File: src/rtl/mpmc11_resp_burst_tracker.sv
// Purpose : tracks up to DEPTH outstanding read bursts (channel + length) and tags returning response beats.
// Latency : 1 cycle from resp_valid to the registered beat_valid/beat_chan/beat_cnt/beat_last.
// Backpressure: cmd_ready drops when the burst FIFO is full or during flush; responses are never stalled.
//
// Ports:
//   clk, rstn             clock, synchronous active-low reset
//   flush                 abort all outstanding bursts (discards same-cycle cmd/resp)
//   cmd_valid/cmd_ready   burst issue handshake; cmd_chan owns it, cmd_len = beats-1
//   resp_valid            one response beat returned from memory
//   beat_valid/chan/cnt/last  registered per-beat tag of the matched beat
//   busy, count           FIFO occupancy status
//   err_unexp             sticky flag: a beat arrived with nothing outstanding
module mpmc11_resp_burst_tracker #(
    parameter int CHANNELS = 8,
    parameter int LENW     = 6,
    parameter int DEPTH    = 4,
    localparam int CW      = (CHANNELS > 1) ? $clog2(CHANNELS) : 1,
    localparam int PW      = $clog2(DEPTH),
    localparam int CNTW    = $clog2(DEPTH + 1)
) (
    input  logic            clk,
    input  logic            rstn,
    input  logic            flush,
    input  logic            cmd_valid,
    output logic            cmd_ready,
    input  logic [CW-1:0]   cmd_chan,
    input  logic [LENW-1:0] cmd_len,
    input  logic            resp_valid,
    output logic            beat_valid,
    output logic [CW-1:0]   beat_chan,
    output logic [LENW-1:0] beat_cnt,
    output logic            beat_last,
    output logic            busy,
    output logic [CNTW-1:0] count,
    output logic            err_unexp
);

    localparam logic [CNTW-1:0] FULL_CNT = CNTW'(DEPTH);

    // Burst FIFO storage (no reset needed: only read when count != 0)
    logic [CW-1:0]   chan_mem_q [DEPTH];
    logic [LENW-1:0] len_mem_q  [DEPTH];

    logic [PW-1:0]   wr_ptr_q, wr_ptr_d;
    logic [PW-1:0]   rd_ptr_q, rd_ptr_d;
    logic [CNTW-1:0] count_q, count_d;
    logic [LENW-1:0] cnt_q, cnt_d;

    logic            beat_valid_q, beat_valid_d;
    logic [CW-1:0]   beat_chan_q, beat_chan_d;
    logic [LENW-1:0] beat_cnt_q, beat_cnt_d;
    logic            beat_last_q, beat_last_d;
    logic            err_q, err_d;

    logic            full;
    logic            push;
    logic            match;
    logic            pop;
    logic            is_last;
    logic [CW-1:0]   head_chan;
    logic [LENW-1:0] head_len;

    assign full      = (count_q == FULL_CNT);
    assign busy      = (count_q != '0);
    assign cmd_ready = !full && !flush;

    assign head_chan = chan_mem_q[rd_ptr_q];
    assign head_len  = len_mem_q[rd_ptr_q];
    assign is_last   = (cnt_q == head_len);

    // cmd_ready already excludes flush, so a flushed push is dropped here.
    assign push  = cmd_valid && cmd_ready;
    // busy is pre-push occupancy: a beat can never match a burst pushed this cycle.
    assign match = resp_valid && busy && !flush;
    assign pop   = match && is_last;

    always_comb begin
        wr_ptr_d     = wr_ptr_q;
        rd_ptr_d     = rd_ptr_q;
        count_d      = count_q;
        cnt_d        = cnt_q;
        beat_valid_d = 1'b0;
        beat_chan_d  = beat_chan_q;
        beat_cnt_d   = beat_cnt_q;
        beat_last_d  = beat_last_q;
        err_d        = err_q;

        if (flush) begin
            wr_ptr_d = '0;
            rd_ptr_d = '0;
            count_d  = '0;
            cnt_d    = '0;
        end else begin
            if (push) begin
                wr_ptr_d = wr_ptr_q + PW'(1);
            end
            if (pop) begin
                rd_ptr_d = rd_ptr_q + PW'(1);
            end
            case ({push, pop})
                2'b10:   count_d = count_q + CNTW'(1);
                2'b01:   count_d = count_q - CNTW'(1);
                default: count_d = count_q;
            endcase

            if (match) begin
                beat_valid_d = 1'b1;
                beat_chan_d  = head_chan;
                beat_cnt_d   = cnt_q;
                beat_last_d  = is_last;
                // cnt stops at head_len, so it can never wrap even for the max length.
                cnt_d        = is_last ? '0 : cnt_q + LENW'(1);
            end else if (resp_valid) begin
                err_d = 1'b1;
            end
        end
    end

    always_ff @(posedge clk) begin
        if (push) begin
            chan_mem_q[wr_ptr_q] <= cmd_chan;
            len_mem_q[wr_ptr_q]  <= cmd_len;
        end
    end

    always_ff @(posedge clk) begin
        if (!rstn) begin
            wr_ptr_q     <= '0;
            rd_ptr_q     <= '0;
            count_q      <= '0;
            cnt_q        <= '0;
            beat_valid_q <= 1'b0;
            beat_chan_q  <= '0;
            beat_cnt_q   <= '0;
            beat_last_q  <= 1'b0;
            err_q        <= 1'b0;
        end else begin
            wr_ptr_q     <= wr_ptr_d;
            rd_ptr_q     <= rd_ptr_d;
            count_q      <= count_d;
            cnt_q        <= cnt_d;
            beat_valid_q <= beat_valid_d;
            beat_chan_q  <= beat_chan_d;
            beat_cnt_q   <= beat_cnt_d;
            beat_last_q  <= beat_last_d;
            err_q        <= err_d;
        end
    end

    assign beat_valid = beat_valid_q;
    assign beat_chan  = beat_chan_q;
    assign beat_cnt   = beat_cnt_q;
    assign beat_last  = beat_last_q;
    assign count      = count_q;
    assign err_unexp  = err_q;

endmodule
File: config.mk
export PLATFORM = asap7
export DESIGN_NAME = mpmc11_resp_burst_tracker
export DESIGN_NICKNAME = d
export VERILOG_FILES = /design/src/rtl/mpmc11_resp_burst_tracker.sv
export SDC_FILE = /design/constraint.sdc
export NUM_CORES = 1
export LEC_CHECK = 0
export BUFFER_PORTS_ARGS = -buffer_cell BUFx2_ASAP7_75t_R
export CORE_ASPECT_RATIO = 1.75
export CORE_UTILIZATION = 45
export CORNER = TC
export DETAILED_ROUTE_END_ITERATION = 16
export PLACE_DENSITY = 0.68
export SYNTH_ARGS = -nofsm -noshare
export SYNTH_HDL_FRONTEND = slang
export SYNTH_SLANG_ARGS = --single-unit
File: constraint.sdc
# times in ps, capacitances in fF
create_clock -name clk -period 310 [get_ports clk]
set_input_delay 77.5 -clock clk [delete_from_list [all_inputs] [get_ports clk]]
set_output_delay 77.5 -clock clk [all_outputs]
set_load 10 [all_outputs]
==> flow_metrics.py, run 1 <==
metrics = {
    "outcome": {
        "status": "finished, violations left",
        "violations": "negative setup slack",
    },
    "pwr": {
        "peakVddDrop_uv": 2010,
        "p_sw_mw": 0.133,
        "p_seq_frac": 0.534,
        "power.total_mw": 0.535,
        "p_int_mw": 0.402,
        "sw_frac_of_total": 0.249,
        "clockPowerShare": 0.315,
        "pwr-share-comb": 0.150,
        "powerDensity_nw_per_um2": 11000,
        "leakagePower_nw": 44.7,
    },
    "cells_and_area": {
        "fin_nets": 384,
        "fin_util": 0.542,
        "syn_to_final_growth_pct": 16.3,
        "multiInputGateArea_um2": 20.0,
        "nFillCells": 501,
        "drive_gt1_frac": 0.339,
        "antenna_cells": 0,
        "seqCellArea_um2": 18.4,
    },
    "floorplan": {
        "boundaryPins": 31,
        "rows": 46,
        "die_area_um2": 137,
        "die_x_um": 9.29,
        "coreArea_um2": 89.9,
        "die_h_um": 14.8,
        "start_util": 0.466,
    },
    "synthesis": {
        "synthCells": 329,
        "synth-seq-area-share": 0.439,
        "synth.ff_latch_count": 63,
        "synth_nets": 343,
        "yosys_warnings": 1,
        "synthesis.area_um2": 41.9,
        "netlist.area_leader.share": 0.439,
        "ys_types": 28,
        "ys.flop_type": "DFFHQNx1",
        "synth_area_leaders": "DFFHQNx1 44%, OA211x2 8.4%, AO21x1 8.1%",
        "synthArstFlopShare": 0,
        "post-synth-top-count-cell": "DFFHQNx1",
        "syn_avg_cell_area_um2": 0.127,
        "ys_top_cells_by_count": "63 x DFFHQNx1, 44 x INVx1, 39 x AO21x1, 37 x NOR2x1",
        "yosysTopAreaCell": "DFFHQNx1",
    },
    "sta": {
        "slew_viol_final": 0,
        "fmax_ghz": 3.03,
        "period_minus_slack_ps": 330,
        "holdWs_ps": 40.4,
        "post-route-period-util": 1.07,
        "slew-limit-headroom": 0.641,
        "rsz0062_at_grt": "yes",
        "finalHoldViolations": 0,
        "skew_ps": 3.72,
        "setup_ws_ps": -20.3,
        "worst_pin_slew_ps": 115,
        "setup_viol": 11,
    },
    "critical_path": {
        "crit_required_ps": 368,
        "path_cells": "BUFx6f -> NAND2x1 -> OA211x2 -> OR3x1 -> OA211x2 -> AND4x2 -> OR4x1 -> AND4x1 -> AO21x2",
        "crit_type": "reg2reg",
        "critPathLaunchType": "flip-flop",
        "path_max_fanout": 24,
        "crit_path_end_kind": "flip-flop",
        "arrival_ps": 388,
        "cpMostUsedCell": "OA211x2",
        "cpPeakStageDelay_ps": 55,
        "slowest_stage": "DFFHQNx1",
    },
    "route": {
        "antenna_left": 0,
        "drc_errors": 0,
        "firstDrtPassIters": 3,
        "post_drt_wl_per_cell_um": 1.41,
        "wirelength_um": 659,
        "num_vias": 2652,
        "vias_per_cell": 5.68,
        "drtIter0Drc": 39,
    },
    "global_route": {
        "gr-usage-all-layers": 0.0651,
        "grt_pass1_vias": 2598,
        "grt_pass1_wl_um": 1120,
        "grt_max_degree": 25,
        "overflow": 0,
    },
    "placement": {
        "port_buffers": 30,
        "dp_hpwl_um": 504,
        "place_congestion": 0.537,
        "place_ws_ps": -16.5,
    },
    "clock_tree": {
        "cts_buffer_depth": 2,
        "holdBufCountCts": 0,
        "clkTransAtPathRegs_ps": 21,
        "cts_sinks": 63,
        "htree_levels": 3,
        "root_buffer": "BUFx4",
        "insertion_delay_ps": 61,
        "cts_buffers": 9,
        "cts_tree": "done",
    },
    "run": {
        "cap_violations": 0,
    },
    "min_path": {
        "min_path_type": "in2reg",
    },
}
==> cells in the final DEF (no fill, tap or decap), drive strengths merged <==
cell	count
AND2	11
AND3	14
AND4	3
AO21	40
AOI21	2
BUF	61
DFFHQN	63
INV	46
NAND2	31
NAND3	1
NOR2	39
NOR3	3
OA21	7
OA211	30
OAI21	4
OR2	3
OR3	12
OR4	1
XNOR2	3
XOR2	1
==> worst paths after layout <==
kind                    start                to  slack [ps]  cells after the start
hold reg to reg     err_unexp         err_unexp          69                      2
hold / removal    cmd_chan[2]  chan_mem_q[0][2]          40                      2
setup / recovery    flip-flop          count[2]         -20                      9
setup reg to reg    flip-flop          count[2]         -20                      9
==> cell type report <==
class	instances	share of cell area
clock buffer	14	0.0308
inverter	44	0.0413
timing repair buffer	47	0.0806
tap	92	0.0551
multi-input combinational	205	0.412
sequential	63	0.377
clock inverter	2	0.00299
==> routing by layer <==
metal | global-route usage | part of all wire | routed length, µm | vias up
M4 | 0.0235 | 0.049 | 32 | 22
M7 | 0 | 0 | 0 | -
M3 | 0.143 | 0.53 | 348 | 89
M6 | 0 | 0 | 0 | 0
M5 | 0.0295 | 0.035 | 23 | 0
M1 | - | - | - | 1162
M2 | 0.120 | 0.39 | 254 | 1379
==> stage by stage <==
| step | TNS, ps | cell area, µm² | instances |
|---|---|---|---|
| after CTS | -95.4 | 48.7 | 467 |
| after detailed placement | -154 | 46.9 | 450 |
| after floorplan | -65.1 | 42.3 | 329 |
| after global routing | -198 | 48.7 | 467 |
| final | -124 | 48.7 | 467 |
| after global placement | -129 | 46.9 | 450 |
==> registers in the layout, summed over array words and instances, names as in the netlist, named ones only <==
name	cells
rd_ptr_q	2
beat_chan	3
beat_last	1
count	3
beat_cnt	6
cnt_q	6
chan_mem_q	12
beat_valid	1
err_unexp	1
len_mem_q	24
wr_ptr_q	2
==> power groups by stage <==
stage                     Combinational (mW)  Sequential [mW]  Clock [mW]
final                                 0.0805            0.286       0.169
after CTS                             0.0811            0.286       0.172
after global routing                  0.0849            0.287       0.179
after floorplan                       0.0690            0.294           0
after global placement                0.0797            0.296           0
after detailed placement              0.0805            0.296           0
==> logic make-up after synthesis <==
family          count (synthesis)  synth area share
compound gates                 83             0.201
xor+xnor                        4            0.0153
buf+inv                        61            0.0839
flops                          63             0.439
simple gates                  118             0.261
==> what timing repair did <==
| item | 4_1_cts | 5_1_grt |
|---|---|---|
| endpoints found under the hold margin | 0 | 0 |
| pin swaps | 0 | 1 |
| setup buffers | 1 | 0 |
| resized for setup | 1 | 1 |
| endpoints found under the setup margin | 13 | 14 |
==> critical path: cells and delay by family, from the launching register on <==
family                 cells  cell delay (ps)
AO/OA/AOI/OAI              3              102
buffers and inverters      1               29
flip-flops                 1               55
AND/OR/NAND/NOR            5              134
Power figures use the tool's default switching activity.
==> run 2, diff against run 1 <==
--- a/config.mk
+++ b/config.mk
@@ -14,3 +14,4 @@
 export SYNTH_ARGS = -nofsm -noshare
 export SYNTH_HDL_FRONTEND = slang
 export SYNTH_SLANG_ARGS = --single-unit
+export TNS_END_PERCENT = 50
==> flow_metrics.py, run 2 (synthesized netlist as in run 1, its figures left out) <==
metrics = {
    "outcome": {
        "violations": "negative setup slack",
        "status": "finished, violations left",
    },
    "placement": {
        "place_ws_ps": -19.1,
        "dp_hpwl_um": 504,
        "place_congestion": 0.523,
        "port_buffers": 30,
    },
    "sta": {
        "period_minus_slack_ps": 332,
        "setup_ws_ps": -22.0,
        "rsz0062_at_grt": "yes",
        "fmax_ghz": 3.01,
        "finalHoldViolations": 0,
        "skew_ps": 3.61,
        "holdWs_ps": 39.4,
        "slew_viol_final": 0,
        "post-route-period-util": 1.07,
        "worst_pin_slew_ps": 118,
        "setup_viol": 12,
        "slew-limit-headroom": 0.632,
    },
    "cells_and_area": {
        "seqCellArea_um2": 18.4,
        "drive_gt1_frac": 0.339,
        "largest_register": "len_mem_q",
        "largestRegisters": "len_mem_q x24, chan_mem_q x12",
        "layout_common_cells": "63 x DFFHQNx1, 41 x INVx1, 39 x AO21x1",
        "final_common_cell": "DFFHQNx1",
        "antenna_cells": 0,
        "fin_nets": 384,
        "largest_reg_flops": 24,
        "nFillCells": 499,
        "multiInputGateArea_um2": 20.0,
        "fin_util": 0.545,
        "syn_to_final_growth_pct": 17.0,
    },
    "clock_tree": {
        "holdBufCountCts": 0,
        "cts_tree": "done",
        "cts_setup_buffers": 0,
        "cts_sinks": 63,
        "clkTransAtPathRegs_ps": 21,
        "insertion_delay_ps": 61,
        "root_buffer": "BUFx4",
        "cts_buffer_depth": 2,
        "cts_buffers": 9,
        "htree_levels": 3,
    },
    "min_path": {
        "min_path_type": "in2reg",
        "holdPathStages": 2,
    },
    "route": {
        "wl_m4_um": 37,
        "wirelength_m2_um": 260,
        "vias_per_cell": 5.72,
        "drc_errors": 0,
        "wl_m3_um": 342,
        "firstDrtPassIters": 3,
        "wirelength_um": 666,
        "post_drt_wl_per_cell_um": 1.43,
        "drtIter0Drc": 61,
        "antenna_left": 0,
        "num_vias": 2672,
    },
    "global_route": {
        "gr-usage-all-layers": 0.0660,
        "grt_max_degree": 25,
        "grtUsagem2": 0.127,
        "grt_pass1_vias": 2664,
        "grt_pass1_wl_um": 1140,
        "grt_use_m4": 0.0253,
        "grt_use_m3": 0.138,
        "overflow": 0,
        "busiest_layer": "M3",
    },
    "critical_path": {
        "arrival_ps": 390,
        "crit_path_end_kind": "flip-flop",
        "critPathLaunchType": "flip-flop",
        "path_max_fanout": 24,
        "crit_type": "reg2reg",
        "crit_required_ps": 368,
        "reg2regPathDepth": 9,
    },
    "floorplan": {
        "rows": 46,
        "die_x_um": 9.29,
        "start_util": 0.466,
        "boundaryPins": 31,
        "die_h_um": 14.8,
        "coreArea_um2": 89.9,
        "die_area_um2": 137,
    },
    "pwr": {
        "pwr-share-comb": 0.148,
        "p_sw_mw": 0.135,
        "powerDensity_nw_per_um2": 11300,
        "peakVddDrop_uv": 2190,
        "sw_frac_of_total": 0.245,
        "p_seq_frac": 0.517,
        "clockPowerShare": 0.335,
        "p_int_mw": 0.418,
        "leakagePower_nw": 45.0,
    },
    "run": {
        "cap_violations": 0,
    },
}
[run 2: cell count changes in the layout (fill, tap and decap cells not counted)]
cell and delta:
INVx3 -1, BUFx6f -1, BUFx10 +1, BUFx4f +1, BUFx12f +1, BUFx2 -1
[run 2: power by group through the flow]
stage	clock, mW	combinational [mW]	sequential [mW]
CTS	0.188	0.0818	0.286
global placement	0	0.0800	0.296
finish	0.185	0.0820	0.286
detailed placement	0	0.0811	0.296
global route	0.195	0.0863	0.287
floorplan	0	0.0690	0.294
[run 2: worst paths after layout]
check	from	end	slack, ps
worst max-delay path	flip-flop	count[2]	-22
worst min-delay path	cmd_chan[1]	chan_mem_q[2][1]	39
worst max register to register	flip-flop	count[2]	-22
worst min register to register	err_unexp	err_unexp	69
[run 2: critical path: stages (launching register included)]
cell and delay (ps):
DFFHQNx1 55, BUFx6f 31, NAND2x1 12, OA211x2 38, OR3x1 29, OA211x2 39, AND4x2 30, OR4x1 43
AND4x1 21, AO21x2 24
[run 2: final cells by class]
type	count	share of cell area
timing repair buffer	47	0.0825
tap	92	0.0548
multi-input combinational	205	0.409
sequential	63	0.375
clock buffer	15	0.0357
inverter	44	0.0411
clock inverter	1	0.00149
[run 2: metal layers]
metal  vias up  share of wire
M1        1162              -
M2        1403           0.39
M3          83           0.51
M4          24          0.056
M5           0          0.039
M6           0              0
M7           -              0
[run 2: per-stage QoR]
stage / cells / power, mW / TNS (ps) / area (µm²)
after global routing: 467 / 0.569 / -234 / 49.0
after floorplan: 329 / 0.363 / -88.2 / 42.3
after CTS: 467 / 0.556 / -133 / 48.8
after global placement: 451 / 0.376 / -138 / 46.9
after detailed placement: 451 / 0.377 / -194 / 46.9
final: 467 / 0.553 / -144 / 49.0
[run 2: repair_timing]
item | in CTS | in global routing
gates resized for setup | 3 | 2
setup endpoints to repair | 13 | 13
pin swaps | 2 | 1
==> run 3, diff against run 2 <==
--- a/config.mk
+++ b/config.mk
@@ -9,6 +9,7 @@
 export CORE_ASPECT_RATIO = 1.75
 export CORE_UTILIZATION = 45
 export CORNER = TC
+export CTS_BUF_LIST = BUFx4_ASAP7_75t_R BUFx8_ASAP7_75t_R BUFx16f_ASAP7_75t_R
 export DETAILED_ROUTE_END_ITERATION = 16
 export PLACE_DENSITY = 0.68
 export SYNTH_ARGS = -nofsm -noshare
==> flow_metrics.py, run 3 (synthesized netlist as in run 1, its figures left out) <==
metrics = {
    "outcome": {
        "status": "finished, violations left",
        "violations": "negative setup slack",
    },
    "critical_path": {
        "reg2regPathDepth": 9,
        "crit_required_ps": 369,
        "crit_path_end_kind": "flip-flop",
        "r2r_setup_slack_ps": -20,
        "critPathBufInv": 2,
        "path_max_fanout": 7,
        "cpPeakStageDelay_ps": 64,
        "arrival_ps": 389,
        "path_cells": "BUFx3 -> NAND2x1 -> OA211x2 -> OA21x2 -> OA211x2 -> AND4x2 -> BUFx3 -> XNOR2x2 -> AND2x2",
        "crit_type": "reg2reg",
        "slowest_stage": "DFFHQNx1",
        "cp_top_family": "simple AND/OR/NAND/NOR gates",
        "critPathLaunchType": "flip-flop",
    },
    "route": {
        "wirelength_um": 670,
        "drtIter0Drc": 73,
        "antenna_left": 0,
        "num_vias": 2676,
        "vias_per_cell": 5.71,
        "post_drt_wl_per_cell_um": 1.43,
        "drc_errors": 0,
        "firstDrtPassIters": 3,
    },
    "min_path": {
        "hold-path-endpoint": "chan_mem_q[2][1]",
        "holdPathStages": 2,
        "min_path_type": "in2reg",
        "worstHoldStart": "cmd_chan[1]",
    },
    "global_route": {
        "grt_pass1_vias": 2692,
        "gr-usage-all-layers": 0.0666,
        "overflow": 0,
        "grt_pass1_wl_um": 1150,
        "grt_max_degree": 20,
    },
    "clock_tree": {
        "cts_buffer_depth": 2,
        "clkTransAtPathRegs_ps": 21,
        "cts_buffers": 9,
        "root_buffer": "BUFx4",
        "cts_sinks": 63,
        "htree_levels": 3,
        "holdBufCountCts": 0,
        "cts_setup_buffers": 0,
        "insertion_delay_ps": 61,
        "cts_tree": "done",
    },
    "floorplan": {
        "die_h_um": 14.8,
        "coreArea_um2": 89.9,
        "boundaryPins": 31,
        "die_area_um2": 137,
        "start_util": 0.466,
        "rows": 46,
        "die_x_um": 9.29,
    },
    "cells_and_area": {
        "largest_register": "len_mem_q",
        "layout_common_cells": "63 x DFFHQNx1, 41 x INVx1, 39 x AO21x1",
        "largestRegisters": "len_mem_q x24, chan_mem_q x12",
        "final_common_cell": "DFFHQNx1",
        "antenna_cells": 0,
        "final_cell_area_um2": 49.1,
        "syn_to_final_growth_pct": 17.2,
        "fin_nets": 386,
        "fin_cells": 469,
        "largest_reg_flops": 24,
        "drive_gt1_frac": 0.342,
    },
    "sta": {
        "worst_pin_slew_ps": 117,
        "slew_viol_final": 0,
        "post-route-period-util": 1.06,
        "fmax_ghz": 3.03,
        "rsz0062_at_grt": "yes",
        "finalHoldViolations": 0,
        "holdWs_ps": 39.3,
        "setup_viol": 11,
        "period_minus_slack_ps": 330,
        "skew_ps": 3.90,
        "setup_ws_ps": -19.7,
        "slew-limit-headroom": 0.633,
    },
    "pwr": {
        "p_int_mw": 0.410,
        "p_seq_frac": 0.526,
        "power.total_mw": 0.544,
        "powerDensity_nw_per_um2": 11100,
        "p_sw_mw": 0.134,
        "peakVddDrop_uv": 2150,
        "clockPowerShare": 0.323,
        "pwr-share-comb": 0.151,
        "leakagePower_nw": 45.3,
        "sw_frac_of_total": 0.246,
    },
    "placement": {
        "port_buffers": 30,
        "post-place-cells": 451,
        "place_ws_ps": -19.1,
        "dp_hpwl_um": 504,
        "place_congestion": 0.523,
        "place_area_um2": 46.9,
    },
    "run": {
        "cap_violations": 0,
    },
}
[run 3: power by group through the flow]
stage | clock, mW | combinational, mW | sequential (mW)
after floorplan | 0 | 0.0690 | 0.294
after global placement | 0 | 0.0800 | 0.296
after detailed placement | 0 | 0.0811 | 0.296
after CTS | 0.178 | 0.0818 | 0.286
after global routing | 0.186 | 0.0863 | 0.287
final | 0.176 | 0.0820 | 0.286
[run 3: worst max path at each step]
stage                     depth (start not counted)     endpoint  startpoint  slack [ps]
final                                             9    flip-flop   flip-flop         -20
after detailed placement                          9  rd_ptr_q[0]   flip-flop         -19
after global routing                              9    flip-flop   flip-flop         -29
after floorplan                                  11     count[1]   flip-flop         -22
after CTS                                         9    flip-flop   flip-flop         -20
after global placement                            9  rd_ptr_q[0]   flip-flop         -14
[run 3: layout make-up]
cell class	count	area (µm²)
clock buffer	13	1.55
timing repair buffer	49	4.21
multi-input combinational	205	20.0
clock inverter	3	0.190
tap	92	2.68
fill	506	40.8
sequential	63	18.4
inverter	44	2.01
[run 3: layer usage]
| layer | global-route usage | wire, µm | vias to the layer above |
|---|---|---|---|
| M7 | 0 | 0 | - |
| M6 | 0 | 0 | 0 |
| M5 | 0.0323 | 25 | 0 |
| M4 | 0.0235 | 38 | 23 |
| M3 | 0.140 | 344 | 81 |
| M2 | 0.129 | 261 | 1406 |
| M1 | - | - | 1166 |
[run 3: per-stage QoR]
step / setup TNS (ps) / util
floorplan: -88.2 / -
global placement: -138 / 0.522
detailed placement: -194 / 0.522
CTS: -157 / 0.544
global route: -262 / 0.546
finish: -149 / 0.546
[run 3: what timing repair did]
action,4_1_cts,5_1_grt
pin swaps,4,1
setup endpoints to repair,13,13
cloned,2,0
resized for setup,5,2
